--- config.mk ---
export PLATFORM = asap7
export DESIGN_NAME = cube_move_sequencer
export DESIGN_NICKNAME = d
export VERILOG_FILES = /design/src/rtl/cube_pkg.sv /design/src/rtl/move_fifo.sv /design/src/rtl/cube_move_sequencer.sv
export SDC_FILE = /design/constraint.sdc
export NUM_CORES = 1
export LEC_CHECK = 0
export BUFFER_PORTS_ARGS = -buffer_cell BUFx3_ASAP7_75t_R
export CELL_PAD_IN_SITES_DETAIL_PLACEMENT = 1
export CELL_PAD_IN_SITES_GLOBAL_PLACEMENT = 1
export CORE_MARGIN = 1.2
export CORE_UTILIZATION = 50
export CORNER = WC
export DETAILED_ROUTE_END_ITERATION = 8
export HOLD_SLACK_MARGIN = 12.0
export PLACE_DENSITY_LB_ADDON = 0.1
export SLEW_MARGIN = 5
export SYNTH_ARGS = -nofsm -noshare
export SYNTH_HDL_FRONTEND = slang
export SYNTH_SLANG_ARGS = --single-unit
--- constraint.sdc ---
# times in ps, capacitances in fF
create_clock -name CLOCK_50 -period 550 [get_ports CLOCK_50]
set_input_delay 27.5 -clock CLOCK_50 [delete_from_list [all_inputs] [get_ports CLOCK_50]]
set_output_delay 27.5 -clock CLOCK_50 [all_outputs]
set_load 1 [all_outputs]
--- src/rtl/cube_pkg.sv ---
// Shared types for the cube move sequencer: face codes, the move record,
// sequencer FSM states and the face-validity helper.
package cube_pkg;

  localparam int NUM_FACES = 6;

  typedef enum logic [2:0] {
    FRONT  = 3'd0,
    BACK   = 3'd1,
    LEFT   = 3'd2,
    RIGHT  = 3'd3,
    TOP    = 3'd4,
    BOTTOM = 3'd5
  } face_t;

  typedef struct packed {
    face_t face;
    logic  rev;
  } move_t;

  typedef enum logic [1:0] {
    S_IDLE  = 2'd0,
    S_ISSUE = 2'd1,
    S_WAIT  = 2'd2,
    S_CLR   = 2'd3
  } seq_state_t;

  // Where the move in flight came from; decides what a commit does to history.
  typedef enum logic {
    SRC_CMD  = 1'b0,
    SRC_UNDO = 1'b1
  } src_t;

  // Codes 6 and 7 do not name a face.
  function automatic logic is_valid_face(input logic [2:0] f);
    return (f < 3'(NUM_FACES));
  endfunction

endpackage

--- src/rtl/move_fifo.sv ---
// Synchronous FIFO of move records with full/empty flags and a flush that
// discards the stored entries while still accepting a push in the same cycle.
module move_fifo
  import cube_pkg::*;
#(
  parameter int DEPTH = 8
) (
  input  logic  clk,
  input  logic  rst,
  input  logic  push,
  input  move_t din,
  input  logic  pop,
  input  logic  flush,
  output move_t dout,
  output logic  full,
  output logic  empty
);

  localparam int AW = $clog2(DEPTH);

  move_t          mem [DEPTH];
  logic [AW-1:0]  wr_ptr;
  logic [AW-1:0]  rd_ptr;
  logic [AW:0]    count;
  logic           do_push;
  logic           do_pop;

  assign full    = (count == (AW+1)'(DEPTH));
  assign empty   = (count == '0);
  assign dout    = mem[rd_ptr];
  assign do_push = push && !full;
  assign do_pop  = pop && !empty;

  // Pointer and occupancy bookkeeping; a flush keeps only a same-cycle push.
  always_ff @(posedge clk or posedge rst) begin
    if (rst) begin
      wr_ptr <= '0;
      rd_ptr <= '0;
      count  <= '0;
    end else if (flush) begin
      rd_ptr <= '0;
      wr_ptr <= do_push ? AW'(1) : '0;
      count  <= do_push ? (AW+1)'(1) : '0;
    end else begin
      if (do_push) wr_ptr <= wr_ptr + AW'(1);
      if (do_pop)  rd_ptr <= rd_ptr + AW'(1);
      if (do_push && !do_pop)      count <= count + (AW+1)'(1);
      else if (!do_push && do_pop) count <= count - (AW+1)'(1);
    end
  end

  // Storage write; lands in slot 0 when it coincides with a flush.
  always_ff @(posedge clk) begin
    if (do_push) mem[flush ? '0 : wr_ptr] <= din;
  end

endmodule

--- src/rtl/cube_move_sequencer.sv ---
// Issues face-turn moves to the cube datapath one at a time, buffering user
// commands in a FIFO and keeping a circular history stack for undo.
//
// Handshakes: cmd_valid/cmd_ready transfer a command on any edge where both
// are high. mv_valid is a one-cycle strobe; the sequencer then waits for a
// single-cycle mv_done (not sampled during the strobe cycle itself), or gives
// up after WAIT_TIMEOUT cycles.
module cube_move_sequencer
  import cube_pkg::*;
#(
  parameter int FIFO_DEPTH   = 8,
  parameter int HIST_DEPTH   = 16,
  parameter int WAIT_TIMEOUT = 1024,
  parameter int CNT_W        = 16
) (
  input  logic                        CLOCK_50,
  input  logic                        reset,
  input  logic                        cmd_valid,
  output logic                        cmd_ready,
  input  logic [2:0]                  cmd_face,
  input  logic                        cmd_rev,
  input  logic                        undo_req,
  input  logic                        clear,
  output logic                        mv_valid,
  output logic [2:0]                  mv_face,
  output logic                        mv_rev,
  input  logic                        mv_done,
  output logic                        cube_reset,
  output logic                        busy,
  output logic [CNT_W-1:0]            move_count,
  output logic [$clog2(HIST_DEPTH):0] hist_count,
  output logic                        err_invalid,
  output logic                        err_timeout,
  output logic [1:0]                  dbg_state
);

  localparam int HA = $clog2(HIST_DEPTH);
  localparam int TW = $clog2(WAIT_TIMEOUT);

  seq_state_t    state;
  seq_state_t    state_nxt;
  logic          pend_clr;
  logic          pend_undo;
  move_t         cur_move;
  src_t          cur_src;
  logic [TW-1:0] timer;

  move_t         hist_mem [HIST_DEPTH];
  logic [HA-1:0] hist_ptr;
  logic [HA:0]   hist_cnt;
  logic [HA-1:0] hist_top_idx;
  move_t         hist_top;

  logic          fifo_push;
  logic          fifo_pop;
  logic          fifo_flush;
  logic          fifo_full;
  logic          fifo_empty;
  move_t         fifo_din;
  move_t         fifo_dout;
  logic          cmd_take;
  logic          cmd_bad;

  logic          take_clr;
  logic          take_undo;
  logic          load_undo;
  logic          load_cmd;
  logic          commit;
  logic          timeout;

  assign cmd_ready    = !fifo_full;
  assign cmd_take     = cmd_valid && cmd_ready;
  assign cmd_bad      = cmd_take && !is_valid_face(cmd_face);
  assign fifo_push    = cmd_take && is_valid_face(cmd_face);
  assign fifo_din     = '{face: face_t'(cmd_face), rev: cmd_rev};

  assign hist_top_idx = hist_ptr - HA'(1);
  assign hist_top     = hist_mem[hist_top_idx];

  assign busy         = (state != S_IDLE);
  assign mv_face      = cur_move.face;
  assign mv_rev       = cur_move.rev;
  assign hist_count   = hist_cnt;
  assign dbg_state    = state;

  move_fifo #(
    .DEPTH (FIFO_DEPTH)
  ) u_fifo (
    .clk   (CLOCK_50),
    .rst   (reset),
    .push  (fifo_push),
    .din   (fifo_din),
    .pop   (fifo_pop),
    .flush (fifo_flush),
    .dout  (fifo_dout),
    .full  (fifo_full),
    .empty (fifo_empty)
  );

  // FSM state register.
  always_ff @(posedge CLOCK_50 or posedge reset) begin
    if (reset) state <= S_IDLE;
    else       state <= state_nxt;
  end

  // Next state and strobes: IDLE picks clear, then undo, then queued work.
  always_comb begin
    state_nxt  = state;
    fifo_pop   = 1'b0;
    fifo_flush = 1'b0;
    take_clr   = 1'b0;
    take_undo  = 1'b0;
    load_undo  = 1'b0;
    load_cmd   = 1'b0;
    commit     = 1'b0;
    timeout    = 1'b0;
    mv_valid   = 1'b0;
    cube_reset = 1'b0;
    case (state)
      S_IDLE: begin
        if (pend_clr) begin
          take_clr  = 1'b1;
          state_nxt = S_CLR;
        end else if (pend_undo) begin
          take_undo = 1'b1;
          if (hist_cnt != '0) begin
            load_undo = 1'b1;
            state_nxt = S_ISSUE;
          end
        end else if (!fifo_empty) begin
          fifo_pop  = 1'b1;
          load_cmd  = 1'b1;
          state_nxt = S_ISSUE;
        end
      end
      S_ISSUE: begin
        mv_valid  = 1'b1;
        state_nxt = S_WAIT;
      end
      S_WAIT: begin
        if (mv_done) begin
          commit    = 1'b1;
          state_nxt = S_IDLE;
        end else if (timer == TW'(WAIT_TIMEOUT - 1)) begin
          timeout   = 1'b1;
          state_nxt = S_IDLE;
        end
      end
      S_CLR: begin
        cube_reset = 1'b1;
        fifo_flush = 1'b1;
        state_nxt  = S_IDLE;
      end
      default: state_nxt = S_IDLE;
    endcase
  end

  // Pending request flags: a new pulse always wins over the service that
  // consumes the old one; a clear cancels any undo still waiting.
  always_ff @(posedge CLOCK_50 or posedge reset) begin
    if (reset) begin
      pend_clr  <= 1'b0;
      pend_undo <= 1'b0;
    end else begin
      if (clear)         pend_clr <= 1'b1;
      else if (take_clr) pend_clr <= 1'b0;
      if (clear)          pend_undo <= 1'b0;
      else if (undo_req)  pend_undo <= 1'b1;
      else if (take_undo) pend_undo <= 1'b0;
    end
  end

  // Move in flight and the WAIT timer, which restarts on every WAIT entry.
  always_ff @(posedge CLOCK_50 or posedge reset) begin
    if (reset) begin
      cur_move <= '0;
      cur_src  <= SRC_CMD;
      timer    <= '0;
    end else begin
      if (load_undo) begin
        cur_move.face <= hist_top.face;
        cur_move.rev  <= ~hist_top.rev;
        cur_src       <= SRC_UNDO;
      end else if (load_cmd) begin
        cur_move <= fifo_dout;
        cur_src  <= SRC_CMD;
      end
      if (state == S_WAIT) timer <= timer + TW'(1);
      else                 timer <= '0;
    end
  end

  // History pointer/count: commands push (overwriting the oldest when full),
  // undos pop, CLR empties.
  always_ff @(posedge CLOCK_50 or posedge reset) begin
    if (reset) begin
      hist_ptr <= '0;
      hist_cnt <= '0;
    end else if (fifo_flush) begin
      hist_ptr <= '0;
      hist_cnt <= '0;
    end else if (commit) begin
      if (cur_src == SRC_CMD) begin
        hist_ptr <= hist_ptr + HA'(1);
        if (hist_cnt != (HA+1)'(HIST_DEPTH)) hist_cnt <= hist_cnt + (HA+1)'(1);
      end else begin
        hist_ptr <= hist_top_idx;
        hist_cnt <= hist_cnt - (HA+1)'(1);
      end
    end
  end

  // History storage write on a committed command.
  always_ff @(posedge CLOCK_50) begin
    if (commit && cur_src == SRC_CMD) hist_mem[hist_ptr] <= cur_move;
  end

  // Saturating move counter and sticky error flags; CLR wipes them, but an
  // error raised in the CLR cycle itself still sticks.
  always_ff @(posedge CLOCK_50 or posedge reset) begin
    if (reset) begin
      move_count  <= '0;
      err_invalid <= 1'b0;
      err_timeout <= 1'b0;
    end else begin
      if (fifo_flush)                   move_count <= '0;
      else if (commit && move_count != '1) move_count <= move_count + CNT_W'(1);
      if (cmd_bad)         err_invalid <= 1'b1;
      else if (fifo_flush) err_invalid <= 1'b0;
      if (timeout)         err_timeout <= 1'b1;
      else if (fifo_flush) err_timeout <= 1'b0;
    end
  end

endmodule

# Yosys cells after proc, flatten, opt, wreduce, memory -nomap -nowiden
# Memories as Yosys holds them, arrays and structs flattened.
# Cells that the tools add are included.
dict set report op_classes {
  div_mod_pow 0
  n_shift 0
  bitwise_logic 2
  mul 0
  addsub 10
  muxes 63
  reduce_logical 31
  order_cmp 1
  n_eq_ne 10
}
# operator n
set op_table {}
lappend op_table {{1-bit 2-to-1 mux} 36}
lappend op_table {{16-bit 2-to-1 mux} 2}
lappend op_table {{4-bit 2-to-1 mux} 8}
lappend op_table {{5-bit 2-to-1 mux} 4}
lappend op_table {{2-bit nonzero test} 9}
lappend op_table {{16-bit by 1-bit adder with 16-bit output, second input constant} 1}
lappend op_table {{16-bit inequality test, second input constant} 1}
lappend op_table {{3-bit 2-to-1 mux} 5}
lappend op_table {{2-bit 2-to-1 mux} 6}
lappend op_table {{10-bit by 1-bit adder with 10-bit output, second input constant} 1}
lappend op_table {{10-bit == test, second input constant} 1}
lappend op_table {{10-bit 2-to-1 mux} 1}
lappend op_table {{1-bit logical AND} 9}
lappend op_table {{3-bit nonzero test} 3}
lappend op_table {{4-bit by 1-bit adder with 4-bit output, second input constant} 2}
lappend op_table {{4-bit inequality test, second input constant} 2}
lappend op_table {{2-bit one-hot mux with 4 select lines} 1}
lappend op_table {{4-bit by 1-bit subtractor with 4-bit output, second input constant} 2}
lappend op_table {{3-bit by 1-bit adder with 3-bit output, second input constant} 2}
lappend op_table {{5-bit by 1-bit adder with 5-bit output, second input constant} 1}
lappend op_table {{1-bit zero test} 5}
lappend op_table {{5-bit inequality test, second input constant} 1}
lappend op_table {{5-bit nonzero test} 1}
lappend op_table {{5-bit by 1-bit subtractor with 5-bit output, second input constant} 1}
lappend op_table {{10 further kinds} 12}
dict set report word_totals {
  mem_count 2
  ramBits 96
  latch_bits 0
  input_bits 10
  rom_bits 0
  reg_bits 56
}
# name depth width rd rd_ports_with_merged_regs write_ports line_no
set memory_table {}
lappend memory_table {hist_mem 16 4 1 0 1 cube_move_sequencer.sv:48} ;# move_t hist_mem [HIST_DEPTH];
lappend memory_table {u_fifo.mem 8 4 1 0 1 move_fifo.sv:21} ;# move_t mem [DEPTH];

# Depth between registers and ports, before layout
# Gate-level depths: netlist (run 1).
dict set report depth {
  ltp_word 10
  depth_mapped 9
  ltp_nobuf 6
}

# Cells and area by module
# Synthesis (run 1) repeated with hierarchy kept, for this count alone.
dict set report unflattened {
  hier_cells 888
  area_unflattened_um2 114.672
}
# module n_inst area_each_um2 cells_per_inst
set by_module_without_submodules {}
lappend by_module_without_submodules {cube_move_sequencer 1 81.663 621}
lappend by_module_without_submodules {move_fifo 1 33.009 267}

# Worst setup path after synthesis (run 1)
# Ideal clock, no wire load.
dict set report synth_path {
  path_type {register to register}
  from {reg move_count[0]}
  to {reg move_count[6]}
  arrival_ps 415.9
  path_stages_with_launch 7
  setup_time_ps 35.9
  path_slack_ps 98.3
  path_cell_list {DFFASRHQNx1 OR5x1 BUFx3 OR4x1 OA31x2 AO21x1 NAND2x1}
}
dict set report synth_via {
  elab_chain_cells 3
}
# element line_no
set synth_rtl {}
lappend synth_rtl {{from (decl)} cube_move_sequencer.sv:30} ;# output logic [CNT_W-1:0] move_count,
lappend synth_rtl {{from (signal assigned)} cube_move_sequencer.sv:227} ;# else if (commit && move_count != '1) move_count <= move_count + CNT_W'(1);
lappend synth_rtl {{16-bit by 1-bit adder with 16-bit output / 16-bit inequality test (equally long branches)} cube_move_sequencer.sv:227}
lappend synth_rtl {{16-bit 2-to-1 mux / 1-bit logical AND (equally long branches)} cube_move_sequencer.sv:227}
lappend synth_rtl {{16-bit 2-to-1 mux / 2-bit nonzero test (equally long branches)} n/a}
# Several ways; a longest one is shown, not always the timed one. The select of a mux whose other input is x is not followed.
# A chain may end at the register's enable or synchronous reset.

# Final worst setup path (run 1)
dict set report layout_path {
  from {reg state[0] (netlist: dbg_state[0])}
  to {out cube_reset}
}
dict set report layout_via {
  elab_chain_cells 2
}
# element line_no
set layout_rtl {}
lappend layout_rtl {{from (decl)} cube_move_sequencer.sv:40} ;# seq_state_t state;
lappend layout_rtl {{from (signal assigned)} cube_move_sequencer.sv:103} ;# else state <= state_nxt;
lappend layout_rtl {{2-bit == test} cube_move_sequencer.sv:119} ;# case (state)
lappend layout_rtl {{1-bit 2-to-1 mux} cube_move_sequencer.sv:119}
lappend layout_rtl {{to (decl)} cube_move_sequencer.sv:28} ;# output logic cube_reset,
# No other way between the ends.

==> results of run 1 <==
-- placed cells by master, fill, tap and decap left out, types with 43 or more instances in the layout --
master         n
OR3x1         46
NAND2x1      118
AO21x1        58
DFFASRHQNx1   56
OA211x2       43
OA21x2        77
INVx1         95
BUFx3         45
DFFHQNx1      96
BUFx2         57
TIEHIx1       56
-- layer usage --
metal  track usage [%]  vias to the layer above
M1                   -                     3239
M5                1.83                        0
M6                   0                        0
M4                2.03                       50
M7                   0                        -
M3                22.5                      324
M2                22.1                     4787
-- where the power goes --
part,internal [W],switching [W],total (W)
combinational,0.000297,0.000293,0.000591
clock,0.000148,0.000113,0.000261
sequential,0.000388,0.0000836,0.000472
-- cell type report --
class | instances | area (µm²) | share of cell area [%]
Clock buffer | 21 | 4.52 | 3.38
Clock inverter | 11 | 2.08 | 1.56
Inverter | 98 | 4.34 | 3.25
Multi-Input combinational cell | 585 | 59.6 | 44.6
Sequential cell | 152 | 49.2 | 36.8
Tap cell | 112 | 3.27 | 2.44
Tie cell | 56 | 2.45 | 1.83
Timing Repair Buffer | 102 | 8.16 | 6.11
-- worst reg2reg max path: stages, from the launching register on --
cell and delay [ps]:
DFFASRHQNx1 111, BUFx3 48, NAND3x1 55, NOR3x1 90
AO33x2 90, OR3x1 46, AO32x1 44
-- worst paths after layout --
kind,end,slack [ps]
worst max-delay path,cube_reset,38
worst min-delay path,err_invalid,20
worst max register to register,u_fifo.count[2],53
worst min register to register,hist_mem[6][3],77
max in group asynchronous,timer[7],378
min in group asynchronous,mv_face[1],35
-- sequential cells by signal, indices dropped and copies added (netlist names), 4 cells and up --
register,flops
hist_count,5
hist_mem,64
hist_ptr,4
move_count,16
timer,10
u_fifo.count,4
u_fifo.mem,32
-- logic make-up (layout without fill, tap and decap cells) --
| kind of cell | Yosys count | count (layout) | synth area share (%) |
|---|---|---|---|
| compound gates | 249 | 249 | 23.4 |
| xor+xnor | 14 | 14 | 1.90 |
| fa+ha+maj | 1 | 1 | 0.173 |
| buf+inv | 159 | 232 | 7.68 |
| flops | 152 | 152 | 41.8 |
| other cells | 1 | 56 | 0.0371 |
| simple gates | 321 | 321 | 25.0 |
-- per-stage QoR --
stage	cell area, µm²	power, W	hold WS, ps	setup slack [ps]	cells
2_1_floorplan	120	0.000974	34.1	98.3	952
3_3_place_gp	124	0.00104	61.8	65.9	1069
3_5_place_dp	124	0.00106	61.3	57.9	1069
4_1_cts	133	0.00132	12.5	18.8	1135
5_1_grt	134	0.00137	17.4	12.2	1137
6_report	134	0.00132	20.2	38.0	1137
-- repair_timing --
action | 4_1_cts | 5_1_grt
endpoints found under the setup margin | 0 | 1
hold endpoints to repair | 90 | 2
hold buffers | 34 | 1
setup buffers | 0 | 1
==> run metrics, run 1 <==
setup total negative slack=0 ps; CP Capture Type=output pin; drt initial violations=205; Pwr Density=9900 nW/µm²; Hold Vio Cnt, Final=0; Yosys Warn Count=1; M4 wire len=roughly 160 µm; synthesized area=118 µm²; Most used DFF post-synth=DFFHQNx1; crit-path leading delay family=buffers and inverters; Chip Width=17.8 µm; Resized Gates After CTS=0; post-layout util=between 50 and 60%; max cap viols=0; CP required=about 520 ps; grt total ovfl=0; Initial Util=~51%; clk buf depth=2; routed wire length per instance=2.29 µm; critical-path cell list=OR2x2, INVx1, BUFx2, BUFx3; FMAX=1950 MHz; CTS buffer count=17; sequential cell area fraction in the yosys report=41.8%; via count=8400; Crit path largest cell delay=123 ps; Worst-Margin Slew=235 ps; #FFs+latches synth=approximately 150; Slowest cell on crit path=DFFASRHQNx1; worst clock skew=9.30 ps; Max Slew Vio Count=0; count of cell types in the netlist=39; Setup crit start=dbg_state[0]; Arr. time, crit path=485 ps; Placer Congestion=0.592; Leakage Power=1490 nW; Period minus WS final=512 ps; hold depth=5; vias in the first global route=8122; RSZ-0062 raised after global routing=no; GRT Util Overall=between 10% and 20%; WL M2=994 µm; first-pass GRT wire length=4.17 mm; Clock Latency Late Sink=127 ps; fraction of registers with async set/reset=36.8%; ANT cells=0; WS Path Type=register to output pin; Fillers=~1700; share of cells above drive strength 1=32.5%; Post-Syn Instances=897; Top Layer Used=M5; root buf cell=BUFx4; cells taking the most area after synthesis=DFFHQNx1 (24%), DFFASRHQNx1 (18%), NAND2x1 (8.8%); Levels on crit path=4; Site Rows=56; Die Y=17.8 µm; RR Startpoint=dbg_state[1]; most common cell in the netlist=NAND2x1; top cell type's share of synthesized area=23.7%; worst r2r path cells=6; # nets final=around 1000; placed wire-length estimate=between 1.5 and 2 mm; Buf/Inv on CP=3; clk slew on worst S/H paths=26 ps; setup violators final=0; Pre-antenna DRT Iters=4; Port Buf Inserts=42; min-delay src=cmd_valid; antenna-violating nets left=0; Slew HR=between 20% and 30%; Final Cycle Share=93.1%; DRC Markers=0; M3 WL post-DR=1.42 mm; I/O Pins=43; Layout area overhead=13.3%; H-tree Lvls=4; VDD IR max=between 3000 and 4000 µV; commonest cells in the netlist=NAND2x1 (118), DFFHQNx1 (96), INVx1 (96); core area=roughly 230 µm²; Avg Vias per Cell=7.39; largest net degree at the start of global routing=between 40 and 50; crit path launch type=register; TritonCTS clock tree=done; die area=315 µm²; Hold Path Class=input pin to register; final wirelength=2.60 mm; CTS sink count=152; post-synth top area cell=DFFHQNx1; Syn Area/Cell=0.131 µm²; status=completed; crit path max fanout=12
Note: power is estimated with default switching activity, not from simulation.
==> run 2, diff against run 1 <==
Settings changed: CORE_MARGIN 1.2 to 2, CTS_CLUSTER_SIZE set to 16.
Clock period 550 ps to 490 ps, I/O delays scaled along.
==> run 2 against run 1 <==
Against the previous run:
- design area is essentially flat
- flip-flop and latch count unchanged
- non-clock buffer count rose by 16
- die area up 19%
- hold slack got worse by 3.1 ps
- clock skew shrank 0.18 ps
- critical path depth up 2
- core utilization is 0.051 points higher
- via count grew 1.4%
- largest power group unchanged
- critical path type is now register to register
- sequential power is 11% higher
==> run metrics, run 2 (synthesis gave the netlist of run 1 again) <==
setup violators final=0; max cap viols=0; antenna-violating nets left=0; crit path launch type=register; M4 wire len=191 µm; WS Path Type=register to register; Worst-Margin Slew=232 ps; Clock Latency Late Sink=125 ps; final wirelength=2.68 mm; I/O Pins=43; via count=8515; Multi-input gate area=about 60 µm²; most common cell after layout, fill and taps aside=NAND2x1; H-tree Lvls=4; core area=approximately 230 µm²; VDD IR max=3510 µV; CTS sink count=152; Pwr Density=11000 nW/µm²; Regs by FF count=hist_mem x64, u_fifo.mem x32, move_count x16; first-pass GRT wire length=4.24 mm; Hold Vio Cnt, Final=0; CP required=580 ps; WHS=between 15 and 20 ps; routed wire length per instance=2.32 µm; Die Y=19.4 µm; setup total negative slack=0 ps; most flop-heavy register=hist_mem; post-layout util=just under 60%; pre-CTS setup slack=26.2 ps; Port Buf Inserts=42; Post-Place Cells=1086; TritonCTS clock tree=done; Leakage Power=1500 nW; Period minus WS final=roughly 480 ps; Arr. time, crit path=570 ps; drt initial violations=approximately 180; final cell count without fillers=1153; Pre-antenna DRT Iters=4; Setup crit start=hist_ptr[1]; Placer Congestion=0.560; clk slew on worst S/H paths=23 ps; commonest non-fill, non-tap cells in the layout=NAND2x1 (118), DFFHQNx1 (96), INVx1 (95); Layout area overhead=13.4%; RR Startpoint=hist_ptr[1]; FMAX=2080 MHz; Chip Width=approximately 19 µm; crit path max fanout=36; status=completed; Max Slew Vio Count=0; CP Capture Type=register; CTS buffer count=17; fin worst setup slack=just over 10 ps; placed wire-length estimate=1.95 mm; Hold Path Class=input pin to register; Reg area=between 40 and 50 µm²; grt total ovfl=0; Avg Vias per Cell=7.39; Slew HR=27.5%; GRT Util Overall=under 10%; vias in the first global route=between 8000 and 9000; clk buf depth=2; DRC Markers=0; Initial Util=51.0%; max reg flops=64; WL M2=983 µm; Site Rows=56; min-delay src=cmd_valid; Fillers=about 1700; ANT cells=0; worst clock skew=9.12 ps; Final Cycle Share=97.9%; root buf cell=BUFx4; # nets final=around 1000; M3 WL post-DR=1.45 mm; die area=about 370 µm²; largest net degree at the start of global routing=46; share of cells above drive strength 1=about a third
## run 2: cell types whose count changed in the layout (fill, tap and decap cells not counted), moves of 2 or more
cell | before | now
INVx5 | 1 | 5
AND5x1 | 6 | 4
AND5x2 | 1 | 3
INVx6 | 3 | 0
BUFx24 | 2 | 0
BUFx2 | 57 | 73
CKINVDCx6p67 | 4 | 0
## run 2: stage by stage
step | total power (W) | instance area [µm²]
final | 0.00146 | 134
after global routing | 0.00151 | 134
after CTS | 0.00146 | 133
after detailed placement | 0.00120 | 126
after global placement | 0.00118 | 126
after floorplan | 0.00109 | 120
## run 2: power by group
group	total [W]	internal (W)	switching, W
sequential	0.000524	0.000435	0.0000885
combinational	0.000684	0.000342	0.000341
clock	0.000257	0.000141	0.000116
total	0.00146	0.000919	0.000545
## run 2: critical path: stages (launching register included)
cell	delay [ps]
DFFASRHQNx1	133
BUFx5	83
NAND2x1	38
OA211x2	47
OA31x2	39
AO22x1	39
AO211x2	43
## run 2: layer usage
| layer | GRT usage, % | vias to the layer above | part of all wire, % |
|---|---|---|---|
| M2 | 18.6 | 4839 | 37 |
| M5 | 1.50 | 0 | 1.9 |
| M4 | 2.16 | 50 | 7.1 |
| M6 | 0 | 0 | 0 |
| M3 | 19.8 | 355 | 54 |
| M1 | - | 3271 | - |
| M7 | 0 | - | 0 |
## run 2: worst paths after layout
path,slack [ps],to,cells past startpoint
max reg2reg,10,mv_face[1],6
max,10,mv_face[1],6
min,17,err_invalid,5
max in group asynchronous,318,timer[9],6
min reg2reg,77,hist_mem[4][3],1
min in group asynchronous,30,timer[1],5
## run 2: area by class of cell
type / count / share of cell area (%)
multi-input combinational: 585 / 44.8
sequential: 152 / 36.8
timing repair buffer: 118 / 7.02
inverter: 98 / 3.27
clock buffer: 23 / 3.06
tap: 112 / 2.44
tie: 56 / 1.83
clock inverter: 9 / 0.763
## run 2: timing repair
item	in CTS	in global routing
setup endpoints to repair	1	3
gates resized for setup	1	4
setup buffers	1	0
endpoints found under the hold margin	89	0
pin swaps	0	0
hold buffers	34	0
==> run 3, diff against run 2 <==
Settings changed: BUFFER_PORTS_ARGS -buffer_cell BUFx3_ASAP7_75t_R to not set, DONT_BUFFER_PORTS set to 1, GPL_TIMING_DRIVEN set to 0.
==> run 3 against run 2 <==
Against the previous run:
- fmax shrank 1.2%
- critical path type unchanged
- hold slack worse by 1.5 ps
- design area increased by 0.69%
- largest cell class unchanged
==> run metrics, run 3 (synthesis gave the netlist of run 1 again) <==
vias in the first global route=8324; DRC Markers=0; ANT cells=0; R2R Setup Slk=4 ps; Arr. time, crit path=588 ps; Worst-Margin Slew=between 100 and 150 ps; antenna-violating nets left=0; drt initial violations=227; CP required=~590 ps; clk slew on worst S/H paths=roughly 27 ps; root buf cell=BUFx4; most flop-heavy register=hist_mem; worst clock skew=between 9 and 10 ps; # nets final=1028; Hold Vio Cnt, Final=0; critical-path cell list=BUFx2, AND2x2, AND5x1, BUFx3, AO21x1, OA21x2; Pwr Density=11400 nW/µm²; share of cells above drive strength 1=33.0%; Regs by FF count=hist_mem x64, u_fifo.mem x32, move_count x16; max reg flops=64; WS Path Type=register to register; die area=375 µm²; Period minus WS final=486 ps; Crit path largest cell delay=116 ps; Site Rows=56; routed wire length per instance=about 2.5 µm; max cap viols=0; clk buf depth=2; Layout area overhead=14.2%; crit path max fanout=10; Placer Congestion=0.608; CTS sink count=152; Initial Util=51.0%; largest net degree at the start of global routing=29; H-tree Lvls=4; RSZ-0062 raised after global routing=yes; FMAX=2060 MHz; first-pass GRT wire length=4.36 mm; Slew HR=54.5%; GRT Util Overall=9.13%; most common cell after layout, fill and taps aside=NAND2x1; Hold Path Class=input pin to register; final wirelength=2.84 mm; core area=231 µm²; Final Cycle Share=99.2%; setup violators final=0; Die Y=19.4 µm; Pre-antenna DRT Iters=4; Clock Latency Late Sink=127 ps; grt total ovfl=0; commonest non-fill, non-tap cells in the layout=NAND2x1 (118), DFFHQNx1 (96), INVx1 (95); Leakage Power=1500 nW; Port Buf Inserts=0; placed wire-length estimate=2.00 mm; setup total negative slack=0 ps; CP Capture Type=register; Chip Width=19.4 µm; CTS buffer count=17; via count=slightly below 9000; TritonCTS clock tree=done; status=completed; Slowest cell on crit path=AND5x1; Max Slew Vio Count=0; crit path launch type=register; I/O Pins=43; Avg Vias per Cell=7.60; VDD IR max=3830 µV; total power draw=0.00153 W
## run 3: critical path, delay by kind of cell (launching register included)
kind            cells  cell delay [ps]
flops               1               97
compound gates      2               68
buf+inv             2              131
simple gates        2              162
## run 3: per-stage QoR
stage	util, %	std cells	hold WS [ps]	cell area [µm²]	setup slack [ps]
6_report	58.3	1142	15.6	135	4.07
5_1_grt	58.3	1142	12.8	135	-7.24
4_1_cts	57.8	1135	12.6	134	0.473
3_5_place_dp	53.8	1066	7.28	124	1.55
3_3_place_gp	53.5	1064	32.5	124	6.25
2_1_floorplan	-	952	31.1	120	38.3
## run 3: power breakdown
group	total [W]	switching (W)	internal, W
sequential	0.000509	0.0000708	0.000438
combinational	0.000711	0.000369	0.000341
clock	0.000309	0.000128	0.000181
total	0.00153	0.000568	0.000960
## run 3: worst paths after layout
kind	startpoint	to	cells after the start
worst min register to register	hist_mem[4][3]	hist_mem[4][3]	1
worst max register to register	cur_src	hist_mem[9][1]	6
min in group asynchronous	reset	timer[7]	7
max in group asynchronous	reset	u_fifo.wr_ptr[2]	8
worst max-delay path	cur_src	hist_mem[9][1]	6
worst min-delay path	cmd_face[1]	u_fifo.mem[4][2]	4
## run 3: repair_timing
item	4_1_cts	5_1_grt
pin swaps	0	1
setup endpoints to repair	3	46
setup buffers	0	7
resized for setup	1	8
hold buffers	37	0
endpoints found under the hold margin	112	0
## run 3: area by class of cell
class                           count  area, µm²
Fill cell                        1663       96.4
Multi-Input combinational cell    585       59.7
Sequential cell                   152       49.2
Clock buffer                       22       5.00
Buffer                             61       5.00
Inverter                           98       4.34
Timing Repair Buffer               46       3.92
Tap cell                          112       3.27
Tie cell                           56       2.45
Clock inverter                     10       1.69
## run 3: per-layer routing
layer | vias to the layer above | part of all wire, % | routed length [µm] | GRT usage (%)
M1 | 3249 | - | - | -
M2 | 4917 | 36 | 1030 | 19.3
M3 | 459 | 53 | 1510 | 20.5
M4 | 59 | 8.3 | 237 | 2.25
M5 | 0 | 2.5 | 70 | 1.92
M6 | 0 | 0 | 0 | 0
M7 | - | 0 | 0 | 0
